**config.mk**
```make
export PLATFORM = ihp-sg13g2
export DESIGN_NAME = uart_rx_param_flat
export DESIGN_NICKNAME = d
export VERILOG_FILES = /design/src/rtl/uart_pkg.sv /design/src/rtl/uart_rx_param_if.sv /design/src/rtl/uart_rx_filter.sv /design/src/rtl/uart_rx_param.sv /design/src/flat_wrapper.sv
export SDC_FILE = /design/constraint.sdc
export NUM_CORES = 1
export LEC_CHECK = 0
export ABC_AREA = 1
export BUFFER_PORTS_ARGS = -buffer_cell sg13g2_buf_2
export CAP_MARGIN = 20
export CORE_ASPECT_RATIO = 1.2
export CORE_MARGIN = 22
export CORE_UTILIZATION = 52
export DETAILED_ROUTE_END_ITERATION = 12
export HOLD_SLACK_MARGIN = 0.15
export PLACE_DENSITY_LB_ADDON = 0.2
export SYNTH_ARGS = -nofsm -noshare
export SYNTH_HDL_FRONTEND = slang
export SYNTH_SLANG_ARGS = --single-unit
```
**constraint.sdc**
```tcl
create_clock -name clk -period 0.9 [get_ports clk]
set_input_delay 0.18 -clock clk [delete_from_list [all_inputs] [get_ports clk]]
set_output_delay 0.18 -clock clk [all_outputs]
set_load 0.01 [all_outputs]
```
**src/rtl/uart_pkg.sv**
```systemverilog
// uart_pkg: shared types and helpers for the UART receiver.
// Define UART_RX_BREAK_EN to add the WAIT_HIGH break state.
package uart_pkg;

  localparam int MAX_BITS = 9;

  typedef enum logic [1:0] {
    PAR_NONE,
    PAR_ODD,
    PAR_EVEN
  } parity_t;

  typedef enum logic [2:0] {
    S_IDLE,
    S_START,
    S_DATA,
    S_PARITY,
    S_STOP
`ifdef UART_RX_BREAK_EN
    , S_WAIT_HIGH
`endif
  } rx_state_t;

  // Returns 1 when the parity bit disagrees with the data.
  function automatic logic parity_calc(
    input logic [MAX_BITS-1:0] d,
    input logic                pb,
    input parity_t             p
  );
    logic x;
    x = (^d) ^ pb;
    case (p)
      PAR_ODD:  return ~x;
      PAR_EVEN: return x;
      default:  return 1'b0;
    endcase
  endfunction

endpackage

```
**src/rtl/uart_rx_param_if.sv**
```systemverilog
// uart_rx_param_if: received-word bundle with valid/ready.
// master = receiver side, slave = consumer side.
interface uart_rx_param_if #(
  parameter int DATA_BITS = 8
);
  logic [DATA_BITS-1:0] data;
  logic                 valid;
  logic                 ready;
  logic                 frame_err;
  logic                 parity_err;
  logic                 overrun;
  logic                 break_det;

  modport master (
    output data, valid, frame_err,
    output parity_err, overrun, break_det,
    input  ready
  );

  modport slave (
    input  data, valid, frame_err,
    input  parity_err, overrun, break_det,
    output ready
  );
endinterface

```
**src/rtl/uart_rx_filter.sv**
```systemverilog
// uart_rx_filter: 2-flop synchroniser plus hysteresis filter.
// rx only flips when the counter saturates at either end.
module uart_rx_filter #(
  parameter int FILTER_W = 2
) (
  input  logic clk,
  input  logic rst,
  input  logic uart,
  output logic rx,
  output logic fall
);
  localparam logic [FILTER_W-1:0] FULL = '1;

  logic                s1, s2, rx_d;
  logic [FILTER_W-1:0] cnt, cnt_n;

  // Bring the pad signal into the clk domain.
  always_ff @(posedge clk) begin
    if (rst) begin
      s1 <= 1'b1;
      s2 <= 1'b1;
    end else begin
      s1 <= uart;
      s2 <= s1;
    end
  end

  // Saturating up/down count toward the synchronised level.
  always_comb begin
    cnt_n = cnt;
    if (s2 && cnt != FULL)
      cnt_n = cnt + 1'b1;
    else if (!s2 && cnt != '0)
      cnt_n = cnt - 1'b1;
  end

  // Counter, filtered level and its one-cycle history.
  always_ff @(posedge clk) begin
    if (rst) begin
      cnt  <= FULL;
      rx   <= 1'b1;
      rx_d <= 1'b1;
    end else begin
      cnt  <= cnt_n;
      rx_d <= rx;
      if (cnt_n == FULL)
        rx <= 1'b1;
      else if (cnt_n == '0)
        rx <= 1'b0;
    end
  end

  assign fall = rx_d & ~rx;
endmodule

```
**src/rtl/uart_rx_param.sv**
```systemverilog
// uart_rx_param: parametrised UART receiver, valid/ready output.
// Define UART_RX_BREAK_EN to enable break detection.
module uart_rx_param
  import uart_pkg::*;
#(
  parameter int CLK_DIV   = 16,
  parameter int DATA_BITS = 8,
  parameter int PARITY    = 0,
  parameter int STOP_BITS = 1,
  parameter int FILTER_W  = 2
) (
  input  logic clk,
  input  logic rst,
  input  logic uart,
  uart_rx_param_if.master bus
);
  localparam int CNT_W  = $clog2(CLK_DIV);
  localparam int DCNT_W = $clog2(DATA_BITS + 1);
  localparam parity_t PAR = parity_t'(PARITY[1:0]);
  localparam logic [CNT_W-1:0] HALF =
    CNT_W'(CLK_DIV / 2 - 1);
  localparam logic [CNT_W-1:0] FULL =
    CNT_W'(CLK_DIV - 1);
  localparam logic [DCNT_W-1:0] LAST_D =
    DCNT_W'(DATA_BITS - 1);
  localparam logic LAST_S = 1'(STOP_BITS - 1);

  if (PARITY < 0 || PARITY > 2) begin : g_bad_par
    $error("uart_rx_param: PARITY must be 0..2");
  end
  if (STOP_BITS < 1 || STOP_BITS > 2) begin : g_bad_stop
    $error("uart_rx_param: STOP_BITS must be 1..2");
  end
  if (DATA_BITS < 5 || DATA_BITS > 9) begin : g_bad_db
    $error("uart_rx_param: DATA_BITS must be 5..9");
  end
  if (CLK_DIV < 4 || CLK_DIV > 65535) begin : g_bad_div
    $error("uart_rx_param: CLK_DIV out of range");
  end

  logic                  rx, fall;
  rx_state_t             state, state_n;
  logic [CNT_W-1:0]      bit_cnt;
  logic                  sample;
  logic                  start, done;
  logic [DCNT_W-1:0]     dcnt;
  logic [DATA_BITS-1:0]  sh;
  logic                  scnt, ferr, perr;
  logic [DATA_BITS-1:0]  data_q;
  logic                  valid_q, fe_q, pe_q, ovr_q;
`ifdef UART_RX_BREAK_EN
  logic                  brk, is_brk, par_bit, brk_q;
`endif

  uart_rx_filter #(
    .FILTER_W(FILTER_W)
  ) u_filt (
    .clk (clk),
    .rst (rst),
    .uart(uart),
    .rx  (rx),
    .fall(fall)
  );

  assign sample = (state != S_IDLE) &&
                  (bit_cnt == '0);

`ifdef UART_RX_BREAK_EN
  assign is_brk = (scnt == 1'b0) && (sh == '0) &&
                  (PAR == PAR_NONE || !par_bit) &&
                  !rx;
`endif

  // State register.
  always_ff @(posedge clk) begin
    if (rst)
      state <= S_IDLE;
    else
      state <= state_n;
  end

  // Next state and per-cycle strobes.
  always_comb begin
    state_n = state;
    start   = 1'b0;
    done    = 1'b0;
`ifdef UART_RX_BREAK_EN
    brk     = 1'b0;
`endif
    unique case (state)
      S_IDLE:
        if (fall) begin
          state_n = S_START;
          start   = 1'b1;
        end
      S_START:
        if (sample)
          state_n = rx ? S_IDLE : S_DATA;
      S_DATA:
        if (sample && dcnt == LAST_D)
          state_n = (PAR == PAR_NONE) ?
                    S_STOP : S_PARITY;
      S_PARITY:
        if (sample)
          state_n = S_STOP;
      S_STOP:
        if (sample) begin
`ifdef UART_RX_BREAK_EN
          if (is_brk) begin
            brk     = 1'b1;
            state_n = S_WAIT_HIGH;
          end else
`endif
          if (scnt == LAST_S) begin
            done    = 1'b1;
            state_n = S_IDLE;
          end
        end
`ifdef UART_RX_BREAK_EN
      S_WAIT_HIGH:
        if (rx)
          state_n = S_IDLE;
`endif
      default:
        state_n = S_IDLE;
    endcase
  end

  // Bit timer: half period to mid start bit, then full.
  always_ff @(posedge clk) begin
    if (rst)
      bit_cnt <= '0;
    else if (start)
      bit_cnt <= HALF;
    else if (state != S_IDLE)
      bit_cnt <= (bit_cnt == '0) ?
                 FULL : bit_cnt - 1'b1;
  end

  // Character datapath: shift, parity and stop capture.
  always_ff @(posedge clk) begin
    if (rst) begin
      dcnt <= '0;
      sh   <= '0;
      scnt <= 1'b0;
      ferr <= 1'b0;
      perr <= 1'b0;
`ifdef UART_RX_BREAK_EN
      par_bit <= 1'b0;
`endif
    end else begin
      if (start) begin
        dcnt <= '0;
        scnt <= 1'b0;
        ferr <= 1'b0;
      end
      if (state == S_DATA && sample) begin
        sh   <= {rx, sh[DATA_BITS-1:1]};
        dcnt <= dcnt + 1'b1;
      end
      if (state == S_PARITY && sample) begin
        perr <= parity_calc(MAX_BITS'(sh), rx, PAR);
`ifdef UART_RX_BREAK_EN
        par_bit <= rx;
`endif
      end
      if (state == S_STOP && sample) begin
        ferr <= ferr | ~rx;
        if (scnt != LAST_S)
          scnt <= scnt + 1'b1;
      end
    end
  end

  // Single-entry output register with overrun drop.
  always_ff @(posedge clk) begin
    if (rst) begin
      data_q  <= '0;
      valid_q <= 1'b0;
      fe_q    <= 1'b0;
      pe_q    <= 1'b0;
      ovr_q   <= 1'b0;
    end else begin
      ovr_q <= 1'b0;
      if (done) begin
        if (!valid_q || bus.ready) begin
          data_q  <= sh;
          fe_q    <= ferr | ~rx;
          pe_q    <= perr;
          valid_q <= 1'b1;
        end else begin
          ovr_q <= 1'b1;
        end
      end else if (valid_q && bus.ready) begin
        valid_q <= 1'b0;
      end
    end
  end

`ifdef UART_RX_BREAK_EN
  // One-cycle break pulse.
  always_ff @(posedge clk) begin
    if (rst)
      brk_q <= 1'b0;
    else
      brk_q <= brk;
  end
  assign bus.break_det = brk_q;
`else
  assign bus.break_det = 1'b0;
`endif

  assign bus.data       = data_q;
  assign bus.valid      = valid_q;
  assign bus.frame_err  = fe_q;
  assign bus.parity_err = pe_q;
  assign bus.overrun    = ovr_q;
endmodule

```
**src/flat_wrapper.sv**
```systemverilog
// flat-port wrapper written by rule: the top's interface ports become plain ports
module uart_rx_param_flat import uart_pkg::*;
#(
  parameter int CLK_DIV   = 16,
  parameter int DATA_BITS = 8,
  parameter int PARITY    = 0,
  parameter int STOP_BITS = 1,
  parameter int FILTER_W  = 2
)
  (clk, rst, uart, bus_data, bus_valid, bus_frame_err, bus_parity_err, bus_overrun, bus_break_det, bus_ready);
  uart_rx_param_if #(.DATA_BITS(DATA_BITS)) bus_i ();
  input  logic clk;
  input  logic rst;
  input  logic uart;
  output wire logic [$bits(bus_i.data)-1:0] bus_data;
  output wire logic [$bits(bus_i.valid)-1:0] bus_valid;
  output wire logic [$bits(bus_i.frame_err)-1:0] bus_frame_err;
  output wire logic [$bits(bus_i.parity_err)-1:0] bus_parity_err;
  output wire logic [$bits(bus_i.overrun)-1:0] bus_overrun;
  output wire logic [$bits(bus_i.break_det)-1:0] bus_break_det;
  input wire logic [$bits(bus_i.ready)-1:0] bus_ready;
  assign bus_data = bus_i.data;
  assign bus_valid = bus_i.valid;
  assign bus_frame_err = bus_i.frame_err;
  assign bus_parity_err = bus_i.parity_err;
  assign bus_overrun = bus_i.overrun;
  assign bus_break_det = bus_i.break_det;
  assign bus_i.ready = bus_ready;
  uart_rx_param #(.CLK_DIV(CLK_DIV), .DATA_BITS(DATA_BITS), .PARITY(PARITY), .STOP_BITS(STOP_BITS), .FILTER_W(FILTER_W)) u_core (.clk(clk), .rst(rst), .uart(uart), .bus(bus_i));
endmodule
```
==> reports/results.ini, run 1 <==
[global_routing]
grt_first_pass_wirelength_mm=8.22
first_global_vias=1479
grt_overflow=0
grt_max_degree=9
grtUsageTotal_pct=4.79
antenna_found_initial=0

[sta]
finalSetupViolations=25
hold_violations=0
timing.final.ws_setup_ns=-0.0806
rsz0062_at_grt=yes
max_clock_freq_ghz=1.02
report.final.slew_viol_count=0
drv_fanout=0
slew-limit-headroom_pct=91.0
post-route-period-util_pct=109
post-route-min-period_ns=0.981
whs_ns=0.194
fin_worst_skew_ns=0.00718
tightest_slew_ns=0.226

[cts]
cts_buffers=9
cts_root_buffer=buf_4
clk_path_buf_depth=2
clk_pin_slew_ns=0.04
htreeDepth=3
clock_latency_ns=0.22
cts_tree=built
cts_sinks=38

[routing]
drc=0
wl_metal2_mm=2.75
via_per_inst=4.71
first_iter_violations=102
via_count=1393
routed_wl_mm=4.75
wl_per_cell_um=16.1
routed.top_layer=Metal4
wl_metal3_mm=1.83
ant_nets=0
firstDrtPassIters=4
metal4RoutedLength_um=168

[critical_path]
path_max_fanout=4
slowest_stage=dfrbpq_2
start_kind=flip-flop
crit_chain=nor2_2, nand3_1, buf_2, nor2b_2, buf_2, a21oi_1, nor3_2
slowest_delay_ns=0.19
path_buf_inv=2
worstPathRequired_ns=1.00
cp_top_family=simple AND/OR/NAND/NOR gates
path_class=flip-flop to flip-flop
arrival_ns=1.08
end_kind=flip-flop
cpMostUsedCell=buf_2

[finish]
synthToLayoutAreaGrowth_pct=31.2
layout_common_cells=tiehi (38), buf_1 (35), dfrbpq_1 (34)
final_cell_count_no_fill=296
insertedDiodeCount=0
drive_gt1_share_pct=30.1
nNetsFinal=295
final_common_cell=tiehi
final_area_mm2=0.00429

[synthesis]
synth_top_cell_area_share_pct=56.9
syn_avg_cell_area_um2=17.3
synthTopCellsByArea=dfrbpq_1 (57%), nor3_2 (4.5%), a21oi_1 (4.4%)
synth_area_mm2=0.00327
ys.flop_type=dfrbpq_1
syn_inst=189
yosys_warnings=1
yosysUniqueCellTypes=28
ys_ff_latch=38
ys_seq_area_share_pct=56.9
yosysTopAreaCell=dfrbpq_1

[placed_design]
hpwlAfterDp_mm=3.50
dp_slack_ns=-0.102
io_buffers=14
place.gp.congestion=0.474
place_area_mm2=0.00393
placed_cells=271

[min_path]
hp-class=primary input to flip-flop

[floorplan]
die_x_um=116
start_util_pct=54.7
die-area_mm2=0.0152
rows=22
pin_count=17
die_h_um=131
fp.coreArea_mm2=0.00599
n_tap_cell=0

[power_and_ir_drop]
powerDensity_mw_per_mm2=1230
leakage_nw=129
power_mw=5.30
irDropWorstVdd_uv=10500

[run]
cap_violations=0

[outcome]
violations=negative setup slack
outcome=finished with violations

==> cells by family (layout without fill, tap and decap cells) <==
logic type	after synthesis	after routing	synth area share [%]
and+or+nand+nor	86	86	24.8
DFF	38	38	56.9
AOI/OAI and AO/OA	33	33	9.26
buffers and inverters	28	97	7.71
other	2	40	0.443
xor gates and xnor gates	2	2	0.887
==> metal layers <==
layer   track usage [%]  vias up
Metal3             6.63       24
Metal5                0        -
Metal2             13.3      557
Metal1                -      812
Metal4            0.155        0
==> worst min-delay path, stage by stage <==
cell and delay [ns]:
buf_2 0.05, nand2b_1 0.10, nor3_2 0.05
==> sequential cells by signal (all words and copies together) (netlist names) <==
| register | flops |
|---|---|
| u_core.u_filt.s2 | 1 |
| u_core.bus.data | 8 |
| u_core.ferr | 1 |
| u_core.scnt | 1 |
| u_core.u_filt.rx_d | 1 |
| u_core.u_filt.rx | 1 |
| u_core.bit_cnt | 4 |
| u_core.u_filt.s1 | 1 |
| u_core.dcnt | 4 |
| u_core.u_filt.cnt | 2 |
| u_core.sh | 8 |
| u_core.bus.frame_err | 1 |
| u_core.bus.valid | 1 |
| u_core.state | 3 |
| u_core.bus.overrun | 1 |
==> final timing paths <==
check,start,endpoint,slack (ns),cells after the start
max reg2reg,u_core.bit_cnt[0],u_core.dcnt[2],-0.08,7
min,bus_ready,u_core.bus.overrun,0.19,3
min reg2reg,u_core.u_filt.s1,u_core.u_filt.s2,0.29,1
max,u_core.bit_cnt[0],u_core.dcnt[2],-0.08,7
==> final cells by class <==
| cell class | instances | area [um2] |
|---|---|---|
| inverter | 21 | 152 |
| multi-input combinational | 121 | 1230 |
| timing repair buffer | 60 | 575 |
| fill | 298 | 1690 |
| clock inverter | 2 | 10.9 |
| sequential | 38 | 1870 |
| tie | 40 | 290 |
| clock buffer | 14 | 167 |
==> stage by stage <==
step,setup TNS (ns),util (%)
2_1_floorplan,-0.165,-
3_3_place_gp,-1.20,65.7
3_5_place_dp,-1.56,65.7
4_1_cts,-1.44,70.6
5_1_grt,-3.34,71.7
6_report,-1.24,71.7
==> cells in the mapped netlist, drive strengths merged (2+ instances only) <==
library cell / n
dfrbpq: 38
a22oi: 2
nand3: 10
nor2b: 4
nor2: 31
buf: 7
nor3: 16
inv: 21
nand2: 18
a21oi: 16
nand2b: 4
o21ai: 15
==> what timing repair did <==
item	4_1_cts	5_1_grt
hold buffers	2	0
pin swaps	6	3
gates resized for setup	16	10
setup endpoints to repair	28	30
endpoints found under the hold margin	5	0
setup buffers	3	5
==> report_power, final <==
part	internal [mW]	total [mW]	switching, mW
clock	0.435	0.820	0.385
sequential	2.69	2.82	0.130
combinational	0.791	1.66	0.865
No activity file was read; power rests on OpenSTA's default activity.
==> inputs of run 2 (changes only) <==
--- a/config.mk
+++ b/config.mk
@@ -13,6 +13,7 @@
 export CORE_UTILIZATION = 52
 export DETAILED_ROUTE_END_ITERATION = 12
 export HOLD_SLACK_MARGIN = 0.15
+export MAX_ROUTING_LAYER = Metal4
 export PLACE_DENSITY_LB_ADDON = 0.2
 export SYNTH_ARGS = -nofsm -noshare
 export SYNTH_HDL_FRONTEND = slang
==> reports/results.ini, run 2 (synthesis results as in run 1) <==
[finish]
layout_common_cells=tiehi (38), buf_1 (35), dfrbpq_1 (34)
final_util_pct=71.7
regArea_mm2=0.00187
synthToLayoutAreaGrowth_pct=31.2
final_cell_count_no_fill=296
insertedDiodeCount=0
nNetsFinal=295
multi_input_area_mm2=0.00123
final_common_cell=tiehi
drive_gt1_share_pct=30.1
fillers=298

[power_and_ir_drop]
irDropWorstVdd_uv=10400
switching_share_pct=26.0
leakage_nw=129
seqPwrFrac_pct=53.3
p_sw_mw=1.38
pwr-share-clk_pct=15.5
p_int_mw=3.92
p_comb_share_pct=31.2
powerDensity_mw_per_mm2=1230

[floorplan]
start_util_pct=54.7
pin_count=17
die_h_um=131
rows=22
n_tap_cell=0
die_x_um=116
fp.coreArea_mm2=0.00599
die-area_mm2=0.0152

[sta]
slew-limit-headroom_pct=91.0
post-route-min-period_ns=0.978
post-route-period-util_pct=109
rsz0062_at_grt=yes
timing.final.ws_setup_ns=-0.0775
hold_violations=0
tightest_slew_ns=0.226
drv_fanout=0
report.final.slew_viol_count=0
max_clock_freq_ghz=1.02
fin_worst_skew_ns=0.00743
finalSetupViolations=25

[critical_path]
end_kind=flip-flop
r2r_setup_slack_ns=-0.08
path_max_fanout=4
worstRegToRegCells=7
rr_startpoint=u_core.bit_cnt[0]
worstPathRequired_ns=1.00
start_kind=flip-flop
path_class=flip-flop to flip-flop
r2r-end=u_core.dcnt[2]
arrival_ns=1.07

[min_path]
hold_start=bus_ready
hp-class=primary input to flip-flop
holdPathStages=3
min_to=u_core.bus.overrun

[routing]
wl_per_cell_um=16.1
via_per_inst=4.72
ant_nets=0
first_iter_violations=78
firstDrtPassIters=4
via_count=1397
drc=0
routed_wl_mm=4.76

[run]
cap_violations=0

[placed_design]
hpwlAfterDp_mm=3.50
place.gp.congestion=0.582
io_buffers=14
placed_cells=271

[global_routing]
first_global_vias=1506
antenna_found_initial=0
grt_max_degree=9
grt_first_pass_wirelength_mm=8.24
grtUsageTotal_pct=6.69
grt_overflow=0

[outcome]
outcome=finished with violations
violations=negative setup slack

[cts]
cts_buffers=9
clk_path_buf_depth=2
htreeDepth=3
cts_tree=built
cts_root_buffer=buf_4
clock_latency_ns=0.22
cts_sinks=38
clk_pin_slew_ns=0.04

run 2: timing repair:
| item | in CTS | in global routing |
|---|---|---|
| setup endpoints to repair | 28 | 30 |
| hold buffers | 2 | 0 |
| resized for setup | 16 | 10 |
| hold endpoints to repair | 5 | 0 |
| pin swaps | 6 | 3 |
| setup buffers | 3 | 5 |
run 2: routing by layer:
metal	vias to the layer above	global-route usage, %	wire length, um	share of wire, %
Metal4	0	0.155	154	3.2
Metal1	812	-	-	-
Metal2	567	13.3	2750	58
Metal5	-	-	0	0
Metal3	18	6.61	1850	39
run 2: cell type report:
type	count	share of cell area [%]
Timing Repair Buffer	60	13.4
Sequential cell	38	43.5
Multi-Input combinational cell	121	28.6
Inverter	21	3.55
Clock buffer	14	3.89
Clock inverter	2	0.253
Tie cell	40	6.76
run 2: stage by stage:
step | hold WS (ns) | worst slack, ns | instance area [um2] | power (mW) | setup TNS [ns]
6_report | 0.194 | -0.0775 | 4290 | 5.30 | -1.18
5_1_grt | 0.197 | -0.160 | 4290 | 5.62 | -3.34
4_1_cts | 0.174 | -0.0897 | 4230 | 5.25 | -1.44
3_5_place_dp | 0.271 | -0.102 | 3930 | 4.31 | -1.56
3_3_place_gp | 0.261 | -0.0807 | 3930 | 4.28 | -1.20
2_1_floorplan | 0.253 | -0.0182 | 3560 | 3.76 | -0.165
run 2: how the worst max path moves through the flow:
stage,start,end,slack [ns],cells past startpoint
3_5_place_dp,u_core.bit_cnt[1],u_core.dcnt[2],-0.10,7
3_3_place_gp,u_core.bit_cnt[1],u_core.dcnt[2],-0.08,7
5_1_grt,u_core.bit_cnt[0],u_core.dcnt[1],-0.16,7
4_1_cts,u_core.bit_cnt[0],u_core.dcnt[0],-0.09,9
6_report,u_core.bit_cnt[0],u_core.dcnt[2],-0.08,7
2_1_floorplan,u_core.bit_cnt[0],u_core.bus.data[0],-0.02,8
run 2: worst max-delay path: stages, from the launching register on:
cell	delay, ns
dfrbpq_2	0.19
nor2_2	0.05
nand3_1	0.12
buf_2	0.12
nor2b_2	0.10
buf_2	0.12
a21oi_1	0.08
nor3_2	0.07
run 2: power groups by stage:
| stage | logic (mW) | clock network, mW | registers (mW) |
|---|---|---|---|
| finish | 1.65 | 0.822 | 2.82 |
| global route | 1.85 | 0.924 | 2.85 |
| CTS | 1.57 | 0.857 | 2.83 |
| detailed placement | 1.47 | 0 | 2.85 |
| global placement | 1.45 | 0 | 2.84 |
| floorplan | 0.909 | 0 | 2.86 |
==> inputs of run 3 (changes only) <==
--- a/config.mk
+++ b/config.mk
@@ -10,11 +10,12 @@
 export CAP_MARGIN = 20
 export CORE_ASPECT_RATIO = 1.2
 export CORE_MARGIN = 22
-export CORE_UTILIZATION = 52
+export CORE_UTILIZATION = 62
 export DETAILED_ROUTE_END_ITERATION = 12
 export HOLD_SLACK_MARGIN = 0.15
 export MAX_ROUTING_LAYER = Metal4
 export PLACE_DENSITY_LB_ADDON = 0.2
+export REMOVE_ABC_BUFFERS = 1
 export SYNTH_ARGS = -nofsm -noshare
 export SYNTH_HDL_FRONTEND = slang
 export SYNTH_SLANG_ARGS = --single-unit
==> constraint.sdc (replaced) <==
create_clock -name clk -period 1.16 [get_ports clk]
set_input_delay 0.232 -clock clk [delete_from_list [all_inputs] [get_ports clk]]
set_output_delay 0.232 -clock clk [all_outputs]
set_load 0.01 [all_outputs]
==> reports/results.ini, run 3 (synthesis results as in run 1) <==
[critical_path]
path_class=flip-flop to flip-flop
path_max_fanout=7
arrival_ns=1.17
worstPathRequired_ns=1.25
start_kind=flip-flop
rr_startpoint=u_core.state[0]
worstRegToRegCells=9
r2r-end=u_core.bus.data[6]
end_kind=flip-flop
r2r_setup_slack_ns=0.07

[sta]
post-route-period-util_pct=93.6
rsz0062_at_grt=no
tightest_slew_ns=0.241
timing.final.ws_setup_ns=0.0739
post-route-min-period_ns=1.09
slew-limit-headroom_pct=90.4
finalSetupViolations=0
drv_fanout=0
max_clock_freq_ghz=0.921
hold_violations=0
fin_worst_skew_ns=0.00276
whs_ns=0.181
report.final.slew_viol_count=0
finalSetupTns_ns=0

[routing]
wl_metal2_mm=2.99
first_iter_violations=95
via_per_inst=5.35
drc=0
routed_wl_mm=4.95
wl_metal3_mm=1.76
wl_per_cell_um=19.3
ant_nets=0
firstDrtPassIters=4
via_count=1375
metal4RoutedLength_um=196

[placed_design]
io_buffers=14
dp_slack_ns=0.0486
place_area_mm2=0.00365
place.gp.congestion=0.614
hpwlAfterDp_mm=3.90
placed_cells=244

[power_and_ir_drop]
p_int_mw=2.75
seqPwrFrac_pct=59.4
powerDensity_mw_per_mm2=971
irDropWorstVdd_uv=6410
leakage_nw=95.6
p_comb_share_pct=25.2
switching_share_pct=25.7
power_mw=3.70
pwr-share-clk_pct=15.4
p_sw_mw=0.951

[finish]
layout_common_cells=tiehi (38), dfrbpq_1 (37), nand2_1 (18), nor2_1 (18), buf_2 (17)
drive_gt1_share_pct=22.6
final_cell_count_no_fill=257
nNetsFinal=261
final_util_pct=76.1
final_area_mm2=0.00381
insertedDiodeCount=0
synthToLayoutAreaGrowth_pct=16.5
final_common_cell=tiehi

[min_path]
hold_start=uart
holdPathStages=2
hp-class=primary input to flip-flop
min_to=u_core.u_filt.s1

[cts]
cts_root_buffer=buf_4
clk_path_buf_depth=2
cts_tree=built
cts_buffers=9
ctsHoldBuffers=0
htreeDepth=3
cts_sinks=38
clk_pin_slew_ns=0.04
clock_latency_ns=0.22

[floorplan]
die_h_um=124
rows=20
die_x_um=110
fp.coreArea_mm2=0.00501
n_tap_cell=0
pin_count=17
die-area_mm2=0.0136
start_util_pct=65.4

[global_routing]
grt_max_degree=9
grtUsageTotal_pct=7.70
first_global_vias=1399
grt_overflow=0
antenna_found_initial=0
grt_first_pass_wirelength_mm=8.34

[outcome]
outcome=finished clean

[run]
cap_violations=0

## run 3: cell types whose count changed in the layout (fill, tap and decap cells not counted), sizes merged
| cell | previous run | this run |
|---|---|---|
| buf | 72 | 35 |
| dlygate4sd3 | 2 | 0 |
## run 3: worst max-delay path: stages (launching register included)
cell	delay [ns]
dfrbpq_1	0.22
nor2_2	0.10
nand2_1	0.08
nor2_2	0.09
nand3_1	0.08
buf_4	0.11
inv_8	0.04
buf_1	0.11
nor2_2	0.05
nor3_2	0.07
## run 3: metal layers
metal   up-vias  global-route usage, %  share of wire [%]
Metal4        0                  0.140                4.0
Metal3       28                   6.68                 36
Metal2      605                   16.6                 60
Metal5        -                      -                  0
Metal1      742                      -                  -
## run 3: layout make-up
| cell class | count | area (um2) |
|---|---|---|
| Sequential cell | 38 | 1860 |
| Fill cell | 218 | 1200 |
| Multi-Input combinational cell | 121 | 1140 |
| Tie cell | 40 | 290 |
| Timing Repair Buffer | 26 | 227 |
| Inverter | 21 | 145 |
| Clock buffer | 9 | 131 |
| Clock inverter | 2 | 10.9 |
## run 3: worst max path at each step
| stage | start | endpoint | slack (ns) | cells after the start |
|---|---|---|---|---|
| floorplan | u_core.bit_cnt[0] | u_core.bus.data[0] | 0.008 | 6 |
| global placement | u_core.bit_cnt[0] | u_core.bus.data[6] | 0.1 | 8 |
| detailed placement | u_core.bit_cnt[0] | u_core.bus.data[6] | 0.05 | 8 |
| CTS | u_core.state[0] | u_core.bus.data[6] | 0.04 | 8 |
| global route | u_core.bit_cnt[0] | u_core.bus.data[5] | 0.0009 | 9 |
| finish | u_core.state[0] | u_core.bus.data[6] | 0.07 | 9 |
## run 3: power groups by stage
stage               combinational (mW)  sequential (mW)  clock (mW)
finish                           0.932             2.20       0.570
global route                      1.04             2.21       0.640
CTS                              0.924             2.19       0.588
floorplan                        0.661             2.21           0
global placement                 0.860             2.21           0
detailed placement               0.917             2.22           0
## run 3: repair_timing
| action | CTS | global route |
|---|---|---|
| endpoints found under the hold margin | 0 | 0 |
| setup buffers | 0 | 2 |
| gates resized for setup | 0 | 4 |
| setup endpoints to repair | 0 | 10 |
